### config.mk
export PLATFORM = ihp-sg13g2
export DESIGN_NAME = sprite_rom_scheduler_flat
export DESIGN_NICKNAME = d
export VERILOG_FILES = /design/src/rtl/sprite_rom_scheduler_if.sv /design/src/rtl/sprite_rom_scheduler.sv /design/src/flat_wrapper.sv
export SDC_FILE = /design/constraint.sdc
export NUM_CORES = 1
export LEC_CHECK = 0
export BUFFER_PORTS_ARGS = -buffer_cell sg13g2_buf_2
export CAP_MARGIN = 15
export CORE_ASPECT_RATIO = 2
export CORE_MARGIN = 20
export CORE_UTILIZATION = 40
export CTS_CLUSTER_DIAMETER = 80
export DETAILED_ROUTE_END_ITERATION = 10
export GPL_TIMING_DRIVEN = 0
export SLEW_MARGIN = 20
export SYNTH_ARGS = -nofsm -noshare
export SYNTH_HDL_FRONTEND = slang
export SYNTH_SLANG_ARGS = --single-unit
### constraint.sdc
create_clock -name vga_clk -period 7.9 [get_ports vga_clk]
set_input_delay 1.185 -clock vga_clk [delete_from_list [all_inputs] [get_ports vga_clk]]
set_output_delay 1.185 -clock vga_clk [all_outputs]
set_load 0.05 [all_outputs]
### src/rtl/sprite_rom_scheduler_if.sv
// Sprite-table configuration bus between game logic (master) and the
// sprite scheduler (slave). cfg_pending reports uncommitted shadow writes.
interface sprite_rom_scheduler_if #(
  parameter int NUM_SPR = 4,
  parameter int NUM_IMG = 8
);
  localparam int SLOT_W = (NUM_SPR > 1) ? $clog2(NUM_SPR) : 1;
  localparam int IMG_W  = (NUM_IMG > 1) ? $clog2(NUM_IMG) : 1;

  logic              cfg_we;
  logic [SLOT_W-1:0] cfg_idx;
  logic              cfg_en;
  logic [9:0]        cfg_x;
  logic [9:0]        cfg_y;
  logic [IMG_W-1:0]  cfg_img;
  logic              cfg_pending;

  modport master (
    output cfg_we, cfg_idx, cfg_en, cfg_x, cfg_y, cfg_img,
    input  cfg_pending
  );

  modport slave (
    input  cfg_we, cfg_idx, cfg_en, cfg_x, cfg_y, cfg_img,
    output cfg_pending
  );
endinterface

### src/rtl/sprite_rom_scheduler.sv
// Sprite ROM scheduler: per pixel, selects the highest-priority enabled
// sprite covering (DrawX, DrawY), addresses the shared sprite ROM, and
// registers the returned palette index with a transparency-qualified hit.
// The sprite table is double-buffered; writes land in a shadow copy that is
// committed to the active copy on frame_start so a frame never tears.
module sprite_rom_scheduler #(
  parameter int NUM_SPR = 4,
  parameter int SPR_W   = 32,
  parameter int SPR_H   = 32,
  parameter int NUM_IMG = 8,
  parameter int ADDR_W  = 13,
  parameter int IDX_W   = 4
) (
  input  logic                      vga_clk,
  input  logic                      reset_n,
  input  logic                      frame_start,
  input  logic [9:0]                DrawX,
  input  logic [9:0]                DrawY,
  input  logic                      blank,
  sprite_rom_scheduler_if.slave     cfg,
  output logic [ADDR_W-1:0]         rom_address,
  input  logic [IDX_W-1:0]          rom_q,
  output logic                      spr_hit,
  output logic [((NUM_SPR > 1) ? $clog2(NUM_SPR) : 1)-1:0] spr_slot,
  output logic [IDX_W-1:0]          spr_index
);
  localparam int SLOT_W = (NUM_SPR > 1) ? $clog2(NUM_SPR) : 1;
  localparam int IMG_W  = (NUM_IMG > 1) ? $clog2(NUM_IMG) : 1;
  localparam int XB     = $clog2(SPR_W);
  localparam int YB     = $clog2(SPR_H);
  localparam logic [9:0] SPR_W10 = 10'(SPR_W);
  localparam logic [9:0] SPR_H10 = 10'(SPR_H);

  typedef struct packed {
    logic             en;
    logic [9:0]       x;
    logic [9:0]       y;
    logic [IMG_W-1:0] img;
  } entry_t;

  entry_t shadow [NUM_SPR];
  entry_t active [NUM_SPR];
  entry_t wr_entry;

  logic [NUM_SPR-1:0] wr_sel;
  logic [NUM_SPR-1:0] hit;
  logic [ADDR_W-1:0]  slot_addr [NUM_SPR];

  logic               any_hit;
  logic [SLOT_W-1:0]  sel;

  // Pipeline stage-0 registers (slot and valid travel with rom_address)
  logic               v0_reg;
  logic [SLOT_W-1:0]  slot0_reg;

  assign wr_entry = '{en: cfg.cfg_en, x: cfg.cfg_x, y: cfg.cfg_y, img: cfg.cfg_img};

  // Per-slot write decode, hit test and image-relative ROM address.
  // The 10-bit unsigned differences wrap for pixels left of / above the
  // sprite, so a single "< size" compare covers both bounds and never wraps
  // a sprite around the screen edge.
  generate
    for (genvar gi = 0; gi < NUM_SPR; gi++) begin : g_slot
      logic [9:0] dx;
      logic [9:0] dy;
      assign wr_sel[gi]    = cfg.cfg_we && (cfg.cfg_idx == SLOT_W'(gi));
      assign dx            = DrawX - active[gi].x;
      assign dy            = DrawY - active[gi].y;
      assign hit[gi]       = active[gi].en && (dx < SPR_W10) && (dy < SPR_H10);
      // Power-of-two sizes make img*W*H + dy*W + dx a plain bit concatenation
      assign slot_addr[gi] = ADDR_W'({active[gi].img, dy[YB-1:0], dx[XB-1:0]});
    end
  endgenerate

  // Priority encoder: lowest-numbered hitting slot wins
  always_comb begin
    any_hit = 1'b0;
    sel     = '0;
    for (int i = NUM_SPR - 1; i >= 0; i--) begin
      if (hit[i]) begin
        any_hit = 1'b1;
        sel     = SLOT_W'(i);
      end
    end
  end

  // Shadow/active sprite tables; a write coinciding with frame_start is
  // forwarded straight into the commit
  always_ff @(posedge vga_clk) begin
    if (!reset_n) begin
      for (int i = 0; i < NUM_SPR; i++) begin
        shadow[i] <= '0;
        active[i] <= '0;
      end
    end else begin
      for (int i = 0; i < NUM_SPR; i++) begin
        if (wr_sel[i]) begin
          shadow[i] <= wr_entry;
        end
        if (frame_start) begin
          active[i] <= wr_sel[i] ? wr_entry : shadow[i];
        end
      end
    end
  end

  // Pending flag: set by a write, cleared by the commit (commit wins)
  always_ff @(posedge vga_clk) begin
    if (!reset_n) begin
      cfg.cfg_pending <= 1'b0;
    end else if (frame_start) begin
      cfg.cfg_pending <= 1'b0;
    end else if (cfg.cfg_we) begin
      cfg.cfg_pending <= 1'b1;
    end
  end

  // Stage 0: register ROM address, valid and winning slot
  always_ff @(posedge vga_clk) begin
    if (!reset_n) begin
      rom_address <= '0;
      v0_reg      <= 1'b0;
      slot0_reg   <= '0;
    end else begin
      rom_address <= any_hit ? slot_addr[sel] : '0;
      v0_reg      <= any_hit && blank;
      slot0_reg   <= sel;
    end
  end

  // Stage 1: capture ROM data; index 0 is transparent and does not fall
  // through to a lower-priority sprite
  always_ff @(posedge vga_clk) begin
    if (!reset_n) begin
      spr_hit   <= 1'b0;
      spr_slot  <= '0;
      spr_index <= '0;
    end else begin
      spr_index <= rom_q;
      spr_slot  <= slot0_reg;
      spr_hit   <= v0_reg && (rom_q != '0);
    end
  end

endmodule

### src/flat_wrapper.sv
// flat-port wrapper written by rule: the top's interface ports become plain ports
module sprite_rom_scheduler_flat 
#(
  parameter int NUM_SPR = 4,
  parameter int SPR_W   = 32,
  parameter int SPR_H   = 32,
  parameter int NUM_IMG = 8,
  parameter int ADDR_W  = 13,
  parameter int IDX_W   = 4
)
  (vga_clk, reset_n, frame_start, DrawX, DrawY, blank, rom_address, rom_q, spr_hit, spr_slot, spr_index, cfg_cfg_we, cfg_cfg_idx, cfg_cfg_en, cfg_cfg_x, cfg_cfg_y, cfg_cfg_img, cfg_cfg_pending);
  sprite_rom_scheduler_if #(.NUM_SPR(NUM_SPR), .NUM_IMG(NUM_IMG)) cfg_i ();
  input  logic vga_clk;
  input  logic reset_n;
  input  logic frame_start;
  input  logic [9:0] DrawX;
  input  logic [9:0] DrawY;
  input  logic blank;
  output logic [ADDR_W-1:0] rom_address;
  input  logic [IDX_W-1:0] rom_q;
  output logic spr_hit;
  output logic [((NUM_SPR > 1) ? $clog2(NUM_SPR) : 1)-1:0] spr_slot;
  output logic [IDX_W-1:0] spr_index;
  input wire logic [$bits(cfg_i.cfg_we)-1:0] cfg_cfg_we;
  input wire logic [$bits(cfg_i.cfg_idx)-1:0] cfg_cfg_idx;
  input wire logic [$bits(cfg_i.cfg_en)-1:0] cfg_cfg_en;
  input wire logic [$bits(cfg_i.cfg_x)-1:0] cfg_cfg_x;
  input wire logic [$bits(cfg_i.cfg_y)-1:0] cfg_cfg_y;
  input wire logic [$bits(cfg_i.cfg_img)-1:0] cfg_cfg_img;
  output wire logic [$bits(cfg_i.cfg_pending)-1:0] cfg_cfg_pending;
  assign cfg_i.cfg_we = cfg_cfg_we;
  assign cfg_i.cfg_idx = cfg_cfg_idx;
  assign cfg_i.cfg_en = cfg_cfg_en;
  assign cfg_i.cfg_x = cfg_cfg_x;
  assign cfg_i.cfg_y = cfg_cfg_y;
  assign cfg_i.cfg_img = cfg_cfg_img;
  assign cfg_cfg_pending = cfg_i.cfg_pending;
  sprite_rom_scheduler #(.NUM_SPR(NUM_SPR), .SPR_W(SPR_W), .SPR_H(SPR_H), .NUM_IMG(NUM_IMG), .ADDR_W(ADDR_W), .IDX_W(IDX_W)) u_core (.vga_clk(vga_clk), .reset_n(reset_n), .frame_start(frame_start), .DrawX(DrawX), .DrawY(DrawY), .blank(blank), .cfg(cfg_i), .rom_address(rom_address), .rom_q(rom_q), .spr_hit(spr_hit), .spr_slot(spr_slot), .spr_index(spr_index));
endmodule
### ihp-sg13g2_excerpts/config.mk
# Excerpt of ihp-sg13g2/config.mk
# A value set with ?= is a default, which the design's own settings replace.
export DONT_USE_CELLS += \
sg13g2_lgcp_1 \
sg13g2_sighold \
sg13g2_slgcp_1 \
sg13g2_dfrbp_2
export MIN_ROUTING_LAYER    ?= Metal2
export MAX_ROUTING_LAYER    ?= Metal5
### ihp-sg13g2_excerpts/tech.lef
# Excerpt of ihp-sg13g2/lef/sg13g2_tech.lef
LAYER Metal1
  TYPE ROUTING ;
  DIRECTION HORIZONTAL ;
  PITCH 0.42 ;
  WIDTH 0.16 ;
END Metal1
LAYER Metal2
  TYPE ROUTING ;
  DIRECTION VERTICAL ;
  PITCH 0.48 ;
  WIDTH 0.20 ;
END Metal2
LAYER Metal3
  TYPE ROUTING ;
  DIRECTION HORIZONTAL ;
  PITCH 0.42 ;
  WIDTH 0.20 ;
END Metal3
LAYER Metal4
  TYPE ROUTING ;
  DIRECTION VERTICAL ;
  PITCH 0.48 ;
  WIDTH 0.20 ;
END Metal4
LAYER Metal5
  TYPE ROUTING ;
  DIRECTION HORIZONTAL ;
  PITCH 0.42 ;
  WIDTH 0.20 ;
END Metal5
# Excerpt of ihp-sg13g2/lef/sg13g2_stdcell.lef
SITE CoreSite
  CLASS CORE ;
  SIZE 0.48 BY 3.78 ;
END CoreSite
### ihp-sg13g2_excerpts/setRC.tcl
# Excerpt of ihp-sg13g2/setRC.tcl
# kohm/um and pF/um, for estimates until the routed wires are extracted.
set_layer_rc -layer Metal2 -resistance 2.53519E-03 -capacitance 1.69121E-04
set_layer_rc -layer Metal3 -resistance 1.54329E-03 -capacitance 1.82832E-04
set_layer_rc -layer Metal4 -resistance 6.31424E-04 -capacitance 1.66454E-04
set_layer_rc -layer Metal5 -resistance 6.84051E-04 -capacitance 8.57431E-05
set_wire_rc -signal -resistance 2.07259E-03 -capacitance 1.73072E-04
set_wire_rc -clock -resistance 2.48603E-03 -capacitance 1.44812E-04
### ihp-sg13g2_excerpts/cells.lib
/* Parts of the Liberty data used for synthesis and timing (excerpt, values as in the source).
   Cells: for some kinds of gate, the type with the most instances after synthesis. It also covers
   part of the worst setup path after layout. Some of that path's arcs have their delay table, with
   only the index points near the path's slews and loads. Where several tables fit an arc's edges,
   the slowest sets its delay; tables that set no delay on this path are left out. Further tables
   are examples, with their first few index points only. Everything else is left out. */
/* ihp-sg13g2/lib/sg13g2_stdcell_typ_1p20V_25C.lib */
library (sg13g2_stdcell_typ_1p20V_25C) {
  delay_model : table_lookup;
  capacitive_load_unit (1,pf);
  leakage_power_unit : "1pW";
  time_unit : "1ns";
  voltage_unit : "1V";
  nom_temperature : 25;
  nom_voltage : 1.2;
  operating_conditions (sg13g2_stdcell_typ_1p20V_25C) {
    process : 1;
    temperature : 25;
    voltage : 1.2;
  }
  lu_table_template (TIMING_DELAY_7x7ds1) {
    variable_1 : input_net_transition;
    variable_2 : total_output_net_capacitance;
  }
  power_lut_template (passive_POWER_7x1ds1) {
    variable_1 : input_transition_time;
  }
  cell (sg13g2_a21oi_1) {
    area : 9.072;
    cell_leakage_power : 114.477;
    pin (Y) {
      direction : "output";
      function : "!((A1*A2)+B1)";
    }
    pin (A1) {
      direction : "input";
      capacitance : 0.00301392;
    }
    pin (A2) {
      direction : "input";
      capacitance : 0.00304949;
    }
    pin (B1) {
      direction : "input";
      capacitance : 0.00287829;
    }
  }
  cell (sg13g2_a221oi_1) {
    area : 14.5152;
    pin (Y) {
      direction : "output";
      function : "!((A1*A2)+(B1*B2)+C1)";
      timing () {
        related_pin : "C1";
        timing_sense : negative_unate;
        timing_type : combinational;
        when : "(!A1 * !A2 * B1 * !B2)";
        cell_rise (TIMING_DELAY_7x7ds1) {
          index_1 ("0.174, 0.3294");
          index_2 ("0.001, 0.0234, 0.039");
          values ( \
            "0.109292, 0.292247, 0.406441", \
            "0.137198, 0.353747, 0.473468" \
          );
        }
      }
    }
    pin (A1) {
      direction : "input";
      capacitance : 0.00296655;
    }
    pin (A2) {
      direction : "input";
      capacitance : 0.00300247;
    }
    pin (B1) {
      direction : "input";
      capacitance : 0.00292453;
    }
    pin (B2) {
      direction : "input";
      capacitance : 0.00302059;
    }
    pin (C1) {
      direction : "input";
      capacitance : 0.0028559;
    }
  }
  cell (sg13g2_and2_1) {
    area : 9.072;
    cell_leakage_power : 137.61;
    pin (X) {
      direction : "output";
      function : "(A*B)";
      timing () {
        related_pin : "B";
        timing_sense : positive_unate;
        timing_type : combinational;
        cell_rise (TIMING_DELAY_7x7ds1) {
          index_1 ("0.0966, 0.174");
          index_2 ("0.001, 0.0234, 0.039");
          values ( \
            "0.101782, 0.171414, 0.21506", \
            "0.12286, 0.19369, 0.237393" \
          );
        }
      }
    }
    pin (A) {
      direction : "input";
      capacitance : 0.00254256;
    }
    pin (B) {
      direction : "input";
      capacitance : 0.00253612;
    }
  }
  cell (sg13g2_buf_4) {
    area : 14.5152;
    pin (X) {
      direction : "output";
      function : "A";
      timing () {
        related_pin : "A";
        timing_sense : positive_unate;
        timing_type : combinational;
        cell_rise (TIMING_DELAY_7x7ds1) {
          index_1 ("0.0966, 0.174");
          index_2 ("0.001, 0.0936, 0.156");
          values ( \
            "0.112562, 0.189354, 0.233147", \
            "0.142069, 0.221334, 0.264958" \
          );
        }
      }
    }
    pin (A) {
      direction : "input";
      capacitance : 0.00370215;
    }
  }
  cell (sg13g2_dfrbpq_1) {
    area : 48.9888;
    cell_leakage_power : 510.516;
    pin (Q) {
      direction : "output";
      function : "IQ";
    }
    pin (CLK) {
      direction : "input";
      capacitance : 0.00276968;
      internal_power () {
        rise_power (passive_POWER_7x1ds1) {
          index_1 ("0.0186, 0.0966");
          values ( \
            "0.0110468, 0.0106605" \
          );
        }
      }
    }
    pin (D) {
      direction : "input";
      capacitance : 0.00141962;
    }
    pin (RESET_B) {
      direction : "input";
      capacitance : 0.00508666;
    }
    ff (IQ,IQN) {
      clear : "RESET_B'";
      clocked_on : "CLK";
      next_state : "D";
    }
  }
  cell (sg13g2_mux2_1) {
    area : 18.144;
    pin (X) {
      direction : "output";
      function : "(!S*A0)+(S*A1)";
      timing () {
        related_pin : "S";
        timing_sense : negative_unate;
        timing_type : combinational;
        when : "(A0 * !A1)";
        cell_fall (TIMING_DELAY_7x7ds1) {
          index_1 ("0.3294, 0.6408");
          index_2 ("0.001, 0.0234, 0.039");
          values ( \
            "0.223782, 0.289763, 0.326061", \
            "0.268417, 0.334422, 0.370815" \
          );
        }
      }
    }
    pin (A0) {
      direction : "input";
      capacitance : 0.00278055;
    }
    pin (A1) {
      direction : "input";
      capacitance : 0.00288461;
    }
    pin (S) {
      direction : "input";
      capacitance : 0.00505031;
    }
  }
  cell (sg13g2_nand4_1) {
    area : 10.8864;
    pin (Y) {
      direction : "output";
      function : "!(A*B*C*D)";
      timing () {
        related_pin : "D";
        timing_sense : negative_unate;
        timing_type : combinational;
        cell_fall (TIMING_DELAY_7x7ds1) {
          index_1 ("0.174, 0.3294, 0.6408");
          index_2 ("0.001, 0.0234");
          values ( \
            "0.1265, 0.313436", \
            "0.15249, 0.354015", \
            "0.187634, 0.422377" \
          );
        }
      }
    }
    pin (A) {
      direction : "input";
      capacitance : 0.00287103;
    }
    pin (B) {
      direction : "input";
      capacitance : 0.00301034;
    }
    pin (C) {
      direction : "input";
      capacitance : 0.00302907;
    }
    pin (D) {
      direction : "input";
      capacitance : 0.00299934;
    }
  }
  cell (sg13g2_nor2_1) {
    area : 7.2576;
    cell_leakage_power : 82.9235;
    pin (Y) {
      direction : "output";
      function : "!(A+B)";
    }
    pin (A) {
      direction : "input";
      capacitance : 0.00304068;
    }
    pin (B) {
      direction : "input";
      capacitance : 0.00291906;
    }
  }
  cell (sg13g2_nor3_1) {
    area : 9.072;
    pin (Y) {
      direction : "output";
      function : "!(A+B+C)";
      timing () {
        related_pin : "C";
        timing_sense : negative_unate;
        timing_type : combinational;
        cell_rise (TIMING_DELAY_7x7ds1) {
          index_1 ("0.0186, 0.0966, 0.174");
          index_2 ("0.001, 0.0234");
          values ( \
            "0.05497, 0.255903", \
            "0.079928, 0.28532", \
            "0.0963977, 0.315647" \
          );
        }
      }
    }
    pin (A) {
      direction : "input";
      capacitance : 0.00301098;
    }
    pin (B) {
      direction : "input";
      capacitance : 0.00302226;
    }
    pin (C) {
      direction : "input";
      capacitance : 0.00289876;
    }
  }
  cell (sg13g2_o21ai_1) {
    area : 9.072;
    pin (Y) {
      direction : "output";
      function : "!((A1+A2)*B1)";
      timing () {
        related_pin : "A2";
        timing_sense : negative_unate;
        timing_type : combinational;
        cell_fall (TIMING_DELAY_7x7ds1) {
          index_1 ("0.0966, 0.174");
          index_2 ("0.001, 0.0234, 0.039");
          values ( \
            "0.0625656, 0.168741, 0.233757", \
            "0.0752713, 0.197652, 0.26575" \
          );
        }
      }
    }
    pin (A1) {
      direction : "input";
      capacitance : 0.00337155;
    }
    pin (A2) {
      direction : "input";
      capacitance : 0.0033406;
    }
    pin (B1) {
      direction : "input";
      capacitance : 0.00320963;
    }
  }
}
# [Use of the excerpt's cells after synthesis]
[synth_cell_usage] cell_type="dfrbpq_1" n=216 total_area_um2=10581.6
[synth_cell_usage] cell_type="nor2_1" n=197 total_area_um2=1429.7
[synth_cell_usage] cell_type="a21oi_1" n=150 total_area_um2=1360.8
[synth_cell_usage] cell_type="and2_1" n=124 total_area_um2=1124.9
[synth_cell_usage] cell_type="mux2_1" n=120 total_area_um2=2177.3
[synth_cell_usage] cell_type="o21ai_1" n=71 total_area_um2=644.1
[synth_cell_usage] cell_type="nor3_1" n=33 total_area_um2=299.4
[synth_cell_usage] cell_type="a221oi_1" n=29 total_area_um2=420.9
[synth_cell_usage] cell_type="nand4_1" n=17 total_area_um2=185.1
[synth_cell_usage] cell_type="buf_4" n=4 total_area_um2=58.1
[synth_cell_usage] cell_type="other types (26)" n=616 total_area_um2=5896.5
[synth_cell_usage] cell_type="all cells" n=1577 total_area_um2=24178.4

# [Slew, load and delay along the final worst setup path]
# Loads are pin plus wire capacitance. Wire resistance can move a delay away from a plain table lookup.
[layout_path_start] kind="in2reg" input_arrival_ns=1.1850
[layout_arcs] cell_type="buf_1" pins="A -> X" edge_in_out="rise -> rise" input_wire_delay_ns=0.0000 in_slew_ns=0.0001 output_load_pF=0.0428 arc_delay_ns=0.1602 out_arrival_ns=1.3453
[layout_arcs] cell_type="buf_1" pins="A -> X" edge_in_out="rise -> rise" input_wire_delay_ns=0.0011 in_slew_ns=0.1794 output_load_pF=0.0202 arc_delay_ns=0.1621 out_arrival_ns=1.5085
[layout_arcs] cell_type="buf_1" pins="A -> X" edge_in_out="rise -> rise" input_wire_delay_ns=0.0001 in_slew_ns=0.0916 output_load_pF=0.0531 arc_delay_ns=0.2291 out_arrival_ns=1.7376
[layout_arcs] cell_type="nand2b_1" pins="B -> Y" edge_in_out="rise -> fall" input_wire_delay_ns=0.0014 in_slew_ns=0.2206 output_load_pF=0.0118 arc_delay_ns=0.1449 out_arrival_ns=1.8839
[layout_arcs] cell_type="nand3_1" pins="B -> Y" edge_in_out="fall -> rise" input_wire_delay_ns=0.0000 in_slew_ns=0.1018 output_load_pF=0.0206 arc_delay_ns=0.1284 out_arrival_ns=2.0124
[layout_arcs] cell_type="and2_1" pins="B -> X" edge_in_out="rise -> rise" input_wire_delay_ns=0.0007 in_slew_ns=0.1151 output_load_pF=0.0036 arc_delay_ns=0.1150 out_arrival_ns=2.1281
[layout_arcs] cell_type="nand4_1" pins="B -> Y" edge_in_out="rise -> fall" input_wire_delay_ns=0.0000 in_slew_ns=0.0327 output_load_pF=0.0163 arc_delay_ns=0.1983 out_arrival_ns=2.3265
[layout_arcs] cell_type="a221oi_1" pins="C1 -> Y" edge_in_out="fall -> rise" input_wire_delay_ns=0.0004 in_slew_ns=0.2337 output_load_pF=0.0259 arc_delay_ns=0.3337 out_arrival_ns=2.6606
[layout_arcs] cell_type="o21ai_1" pins="B1 -> Y" edge_in_out="rise -> fall" input_wire_delay_ns=0.0014 in_slew_ns=0.3769 output_load_pF=0.0162 arc_delay_ns=0.2029 out_arrival_ns=2.8649
[layout_arcs] cell_type="nor3_1" pins="C -> Y" edge_in_out="fall -> rise" input_wire_delay_ns=0.0002 in_slew_ns=0.1709 output_load_pF=0.0194 arc_delay_ns=0.2750 out_arrival_ns=3.1401
[layout_arcs] cell_type="nand4_1" pins="D -> Y" edge_in_out="rise -> fall" input_wire_delay_ns=0.0006 in_slew_ns=0.2809 output_load_pF=0.0062 arc_delay_ns=0.1901 out_arrival_ns=3.3308
[layout_arcs] cell_type="a221oi_1" pins="A2 -> Y" edge_in_out="fall -> rise" input_wire_delay_ns=0.0001 in_slew_ns=0.1169 output_load_pF=0.0044 arc_delay_ns=0.1848 out_arrival_ns=3.5157
[layout_arcs] cell_type="buf_4" pins="A -> X" edge_in_out="rise -> rise" input_wire_delay_ns=0.0000 in_slew_ns=0.1279 output_load_pF=0.0112 arc_delay_ns=0.1331 out_arrival_ns=3.6488
[layout_arcs] cell_type="buf_1" pins="A -> X" edge_in_out="rise -> rise" input_wire_delay_ns=0.0001 in_slew_ns=0.0334 output_load_pF=0.0813 arc_delay_ns=0.2804 out_arrival_ns=3.9292
[layout_arcs] cell_type="buf_8" pins="A -> X" edge_in_out="rise -> rise" input_wire_delay_ns=0.0052 in_slew_ns=0.3341 output_load_pF=0.0504 arc_delay_ns=0.1750 out_arrival_ns=4.1094
[layout_arcs] cell_type="buf_1" pins="A -> X" edge_in_out="rise -> rise" input_wire_delay_ns=0.0003 in_slew_ns=0.0496 output_load_pF=0.1123 arc_delay_ns=0.3736 out_arrival_ns=4.4833
[layout_arcs] cell_type="mux2_1" pins="S -> X" edge_in_out="rise -> fall" input_wire_delay_ns=0.0033 in_slew_ns=0.4584 output_load_pF=0.0040 arc_delay_ns=0.2511 out_arrival_ns=4.7377
[layout_arcs] cell_type="a22oi_1" pins="B1 -> Y" edge_in_out="fall -> rise" input_wire_delay_ns=0.0000 in_slew_ns=0.0399 output_load_pF=0.0069 arc_delay_ns=0.1006 out_arrival_ns=4.8384
[layout_arcs] cell_type="o21ai_1" pins="A2 -> Y" edge_in_out="rise -> fall" input_wire_delay_ns=0.0001 in_slew_ns=0.1006 output_load_pF=0.0033 arc_delay_ns=0.0743 out_arrival_ns=4.9128
[layout_arcs] cell_type="nor3_1" pins="C -> Y" edge_in_out="fall -> rise" input_wire_delay_ns=0.0000 in_slew_ns=0.0836 output_load_pF=0.0025 arc_delay_ns=0.0892 out_arrival_ns=5.0020
[layout_capture] arrival_ns=5.0020 t_required_ns=8.0272 path_slack_ns=3.0252

==> results.yml <==
clock_network:
  insertion_delay_ps: 260
  cts.sinks: 216
  cts_resized: 0
  clk_pin_slew_worst_paths_ps: 20
  ctsHoldBuffers: 0
  htreeDepth: 3
  cts_tree: "built"
  cts_setup_buffers: 0
  clock_tree.buffer_depth: 3
  cts_buffers: 38
  cts_root_buffer: "buf_16"
drt:
  detail-route-antenna-nets: 0
  vias_per_cell: 6.220
  first_pass_iters: 7
  first_iter_violations: 1020
  vias: 12260
  wl_per_cell_um: 31.86
  route.detailed.drc: 0
  drt_wl_total_um: 62790
worst_setup_path:
  critPathMostFrequentCell: "buf_1"
  cp_cell_sequence: "buf_1, buf_1, buf_1, nand2b_1, nand3_1, and2_1, nand4_1, a221oi_1, o21ai_1, nor3_1, nand4_1, a221oi_1, buf_4, buf_1, buf_8, buf_1, mux2_1, a22oi_1, o21ai_1, nor3_1"
  crit_type: "in2reg"
  cp-end-kind: "register"
  critPathMaxStageDelay_ps: 370
  cp-start-kind: "input pin"
  worstPathRequired_ps: 8030
  critPathMaxFanout: 8
  arrival_ps: 5000
  critPathSlowestCell: "buf_1"
placed_design:
  dp_hpwl_um: 52020
  gp_congestion: 0.5378
  port_buffers: 57
sta:
  rsz0062_at_grt: "no"
  finalCritPeriodShare_pct: 61.71
  worst_pin_slew_ps: 458.5
  final-max-slew-violation-count: 0
  maxSlewHeadroom_pct: 81.71
  fin_setup_tns_ps: 0
  setup_viol: 0
  whs_ps: 260.2
  drv_fanout: 0
  skew_ps: 7.247
  hold_viol: 0
  fin_crit_ps: 4875
  max_freq_ghz: 0.2051
finish:
  diodes: 0
  nNetsFinal: 2021
  n_fill_cell: 3614
  layout_common_cells: "dfrbpq_1, tiehi, nor2_1"
  top_regs: "u_core.active x96, u_core.shadow x96, u_core.rom_address x13"
  drive_gt1_share_pct: 6.646
  area_delta_synth_final_pct: 19.10
  fin_util_pct: 48.31
synthesis:
  synthMuxAreaShare_pct: 9.793
  yosys.area.top_type: "dfrbpq_1"
  synth_compound_area_share_pct: 11.49
  yosysSeqAreaShare_pct: 43.76
  netlist_area_um2: 24180
  synthDominantCellAreaShare_pct: 43.76
  yosysWarnings: 1
  synth-xor-area-share_pct: 3.602
  synthCells: 1577
  ys_types: 36
  synth_comb_area_leader: "simple AND/OR/NAND/NOR gates"
  synthFlopType: "dfrbpq_1"
  syn_area_per_cell_um2: 15.33
  synth_area_leaders: "dfrbpq_1, mux2_1, nor2_1"
  ys_ff_latch: 216
  synth_simple_gate_area_share_pct: 26.31
global_route:
  grt_remaining_overflow: 0
  track_usage_pct: 10.09
  grt_pass1_wl_um: 90520
  grt_max_degree: 9
  antenna_found_initial: 0
  grt_pass1_vias: 11650
floorplan:
  die_y_um: 387.7
  rows: 91
  tap_cells: 0
  die_x_um: 213.9
  initial_core_util_pct: 40.56
  dieArea_um2: 82910
  coreArea_um2: 59600
  top_level_ports: 76
pwr:
  ir_drop_mv: 3.587
  power_density_nw_per_um2: 101.9
  leakage_nw: 2043
run_status:
  status: "finished clean"
worst_hold_path:
  min_path_type: "reg2reg"
run:
  maxCapViolations: 0
==> cell families after synthesis <==
kind of cell,Yosys count
AOI/OAI and AO/OA,279
xor gates and xnor gates,60
buffers and inverters,168
DFF,216
muxes,125
other,1
and+or+nand+nor,728
==> Yosys cell counts, types with 9 or more instances <==
| library cell | n |
|---|---|
| a21o_1 | 20 |
| a21oi_1 | 150 |
| a221oi_1 | 29 |
| a22oi_1 | 9 |
| and2_1 | 124 |
| buf_1 | 92 |
| buf_2 | 15 |
| dfrbpq_1 | 216 |
| inv_1 | 53 |
| mux2_1 | 120 |
| nand2_1 | 63 |
| nand2b_1 | 61 |
| nand3_1 | 31 |
| nand4_1 | 17 |
| nor2_1 | 197 |
| nor2b_1 | 129 |
| nor3_1 | 33 |
| nor4_1 | 22 |
| o21ai_1 | 71 |
| or2_1 | 15 |
| or4_1 | 10 |
| xnor2_1 | 42 |
| xor2_1 | 18 |
==> per-stage QoR <==
stage	power (mW)	std cells	cell area [µm²]	setup WS [ps]
after floorplan	1.696	1792	25740	4549
after global placement	1.761	1849	26260	3342
after detailed placement	1.778	1926	26820	2652
after CTS	2.936	1971	28800	2951
after global routing	3.004	1971	28800	2718
final	2.935	1971	28800	3025
==> routing by layer <==
| metal | share of wire, % | up-vias | wire [µm] | global-route usage, % |
|---|---|---|---|---|
| Metal5 | 0.094 | - | 59 | 0 |
| Metal4 | 10 | 6 | 6488 | 2.216 |
| Metal3 | 35 | 525 | 21870 | 12.32 |
| Metal2 | 55 | 5656 | 34370 | 27.77 |
| Metal1 | - | 6072 | - | - |
==> layout make-up <==
| class | count | area (µm²) | area share (%) |
|---|---|---|---|
| flip-flops and latches | 216 | 10580 | 36.75 |
| clock buffers | 44 | 1974 | 6.855 |
| tie cells | 216 | 1568 | 5.444 |
| plain buffers | 113 | 909.0 | 3.157 |
| inverters | 55 | 303.0 | 1.052 |
| repair buffers | 134 | 1076 | 3.736 |
| multi-input cells | 1192 | 12380 | 42.98 |
| clock inverters | 1 | 7.258 | 0.02520 |
==> worst paths after layout <==
path,cells after the start,start,endpoint,slack (ps)
worst max-delay path,20,DrawY[6],u_core.rom_address[4],3030
worst min-delay path,1,u_core.slot0_reg[1],u_core.spr_slot[1],260
worst max register to register,17,u_core.active[3][3],u_core.rom_address[4],4070
worst min register to register,1,u_core.slot0_reg[1],u_core.spr_slot[1],260
==> power by group <==
group	switching [mW]	internal (mW)	total, mW
logic	0.150	0.0906	0.241
clock network	0.361	0.801	1.16
registers	0.0104	1.52	1.53
total	0.521	2.41	2.93
==> worst max-delay path, delay by kind of cell <==
kind | cells | cell delay (ps)
buffers and inverters | 7 | 1500
AOI/OAI and AO/OA | 5 | 880
muxes | 1 | 250
and+or+nand+nor | 7 | 1150
Note: power is estimated with default switching activity, not from simulation.
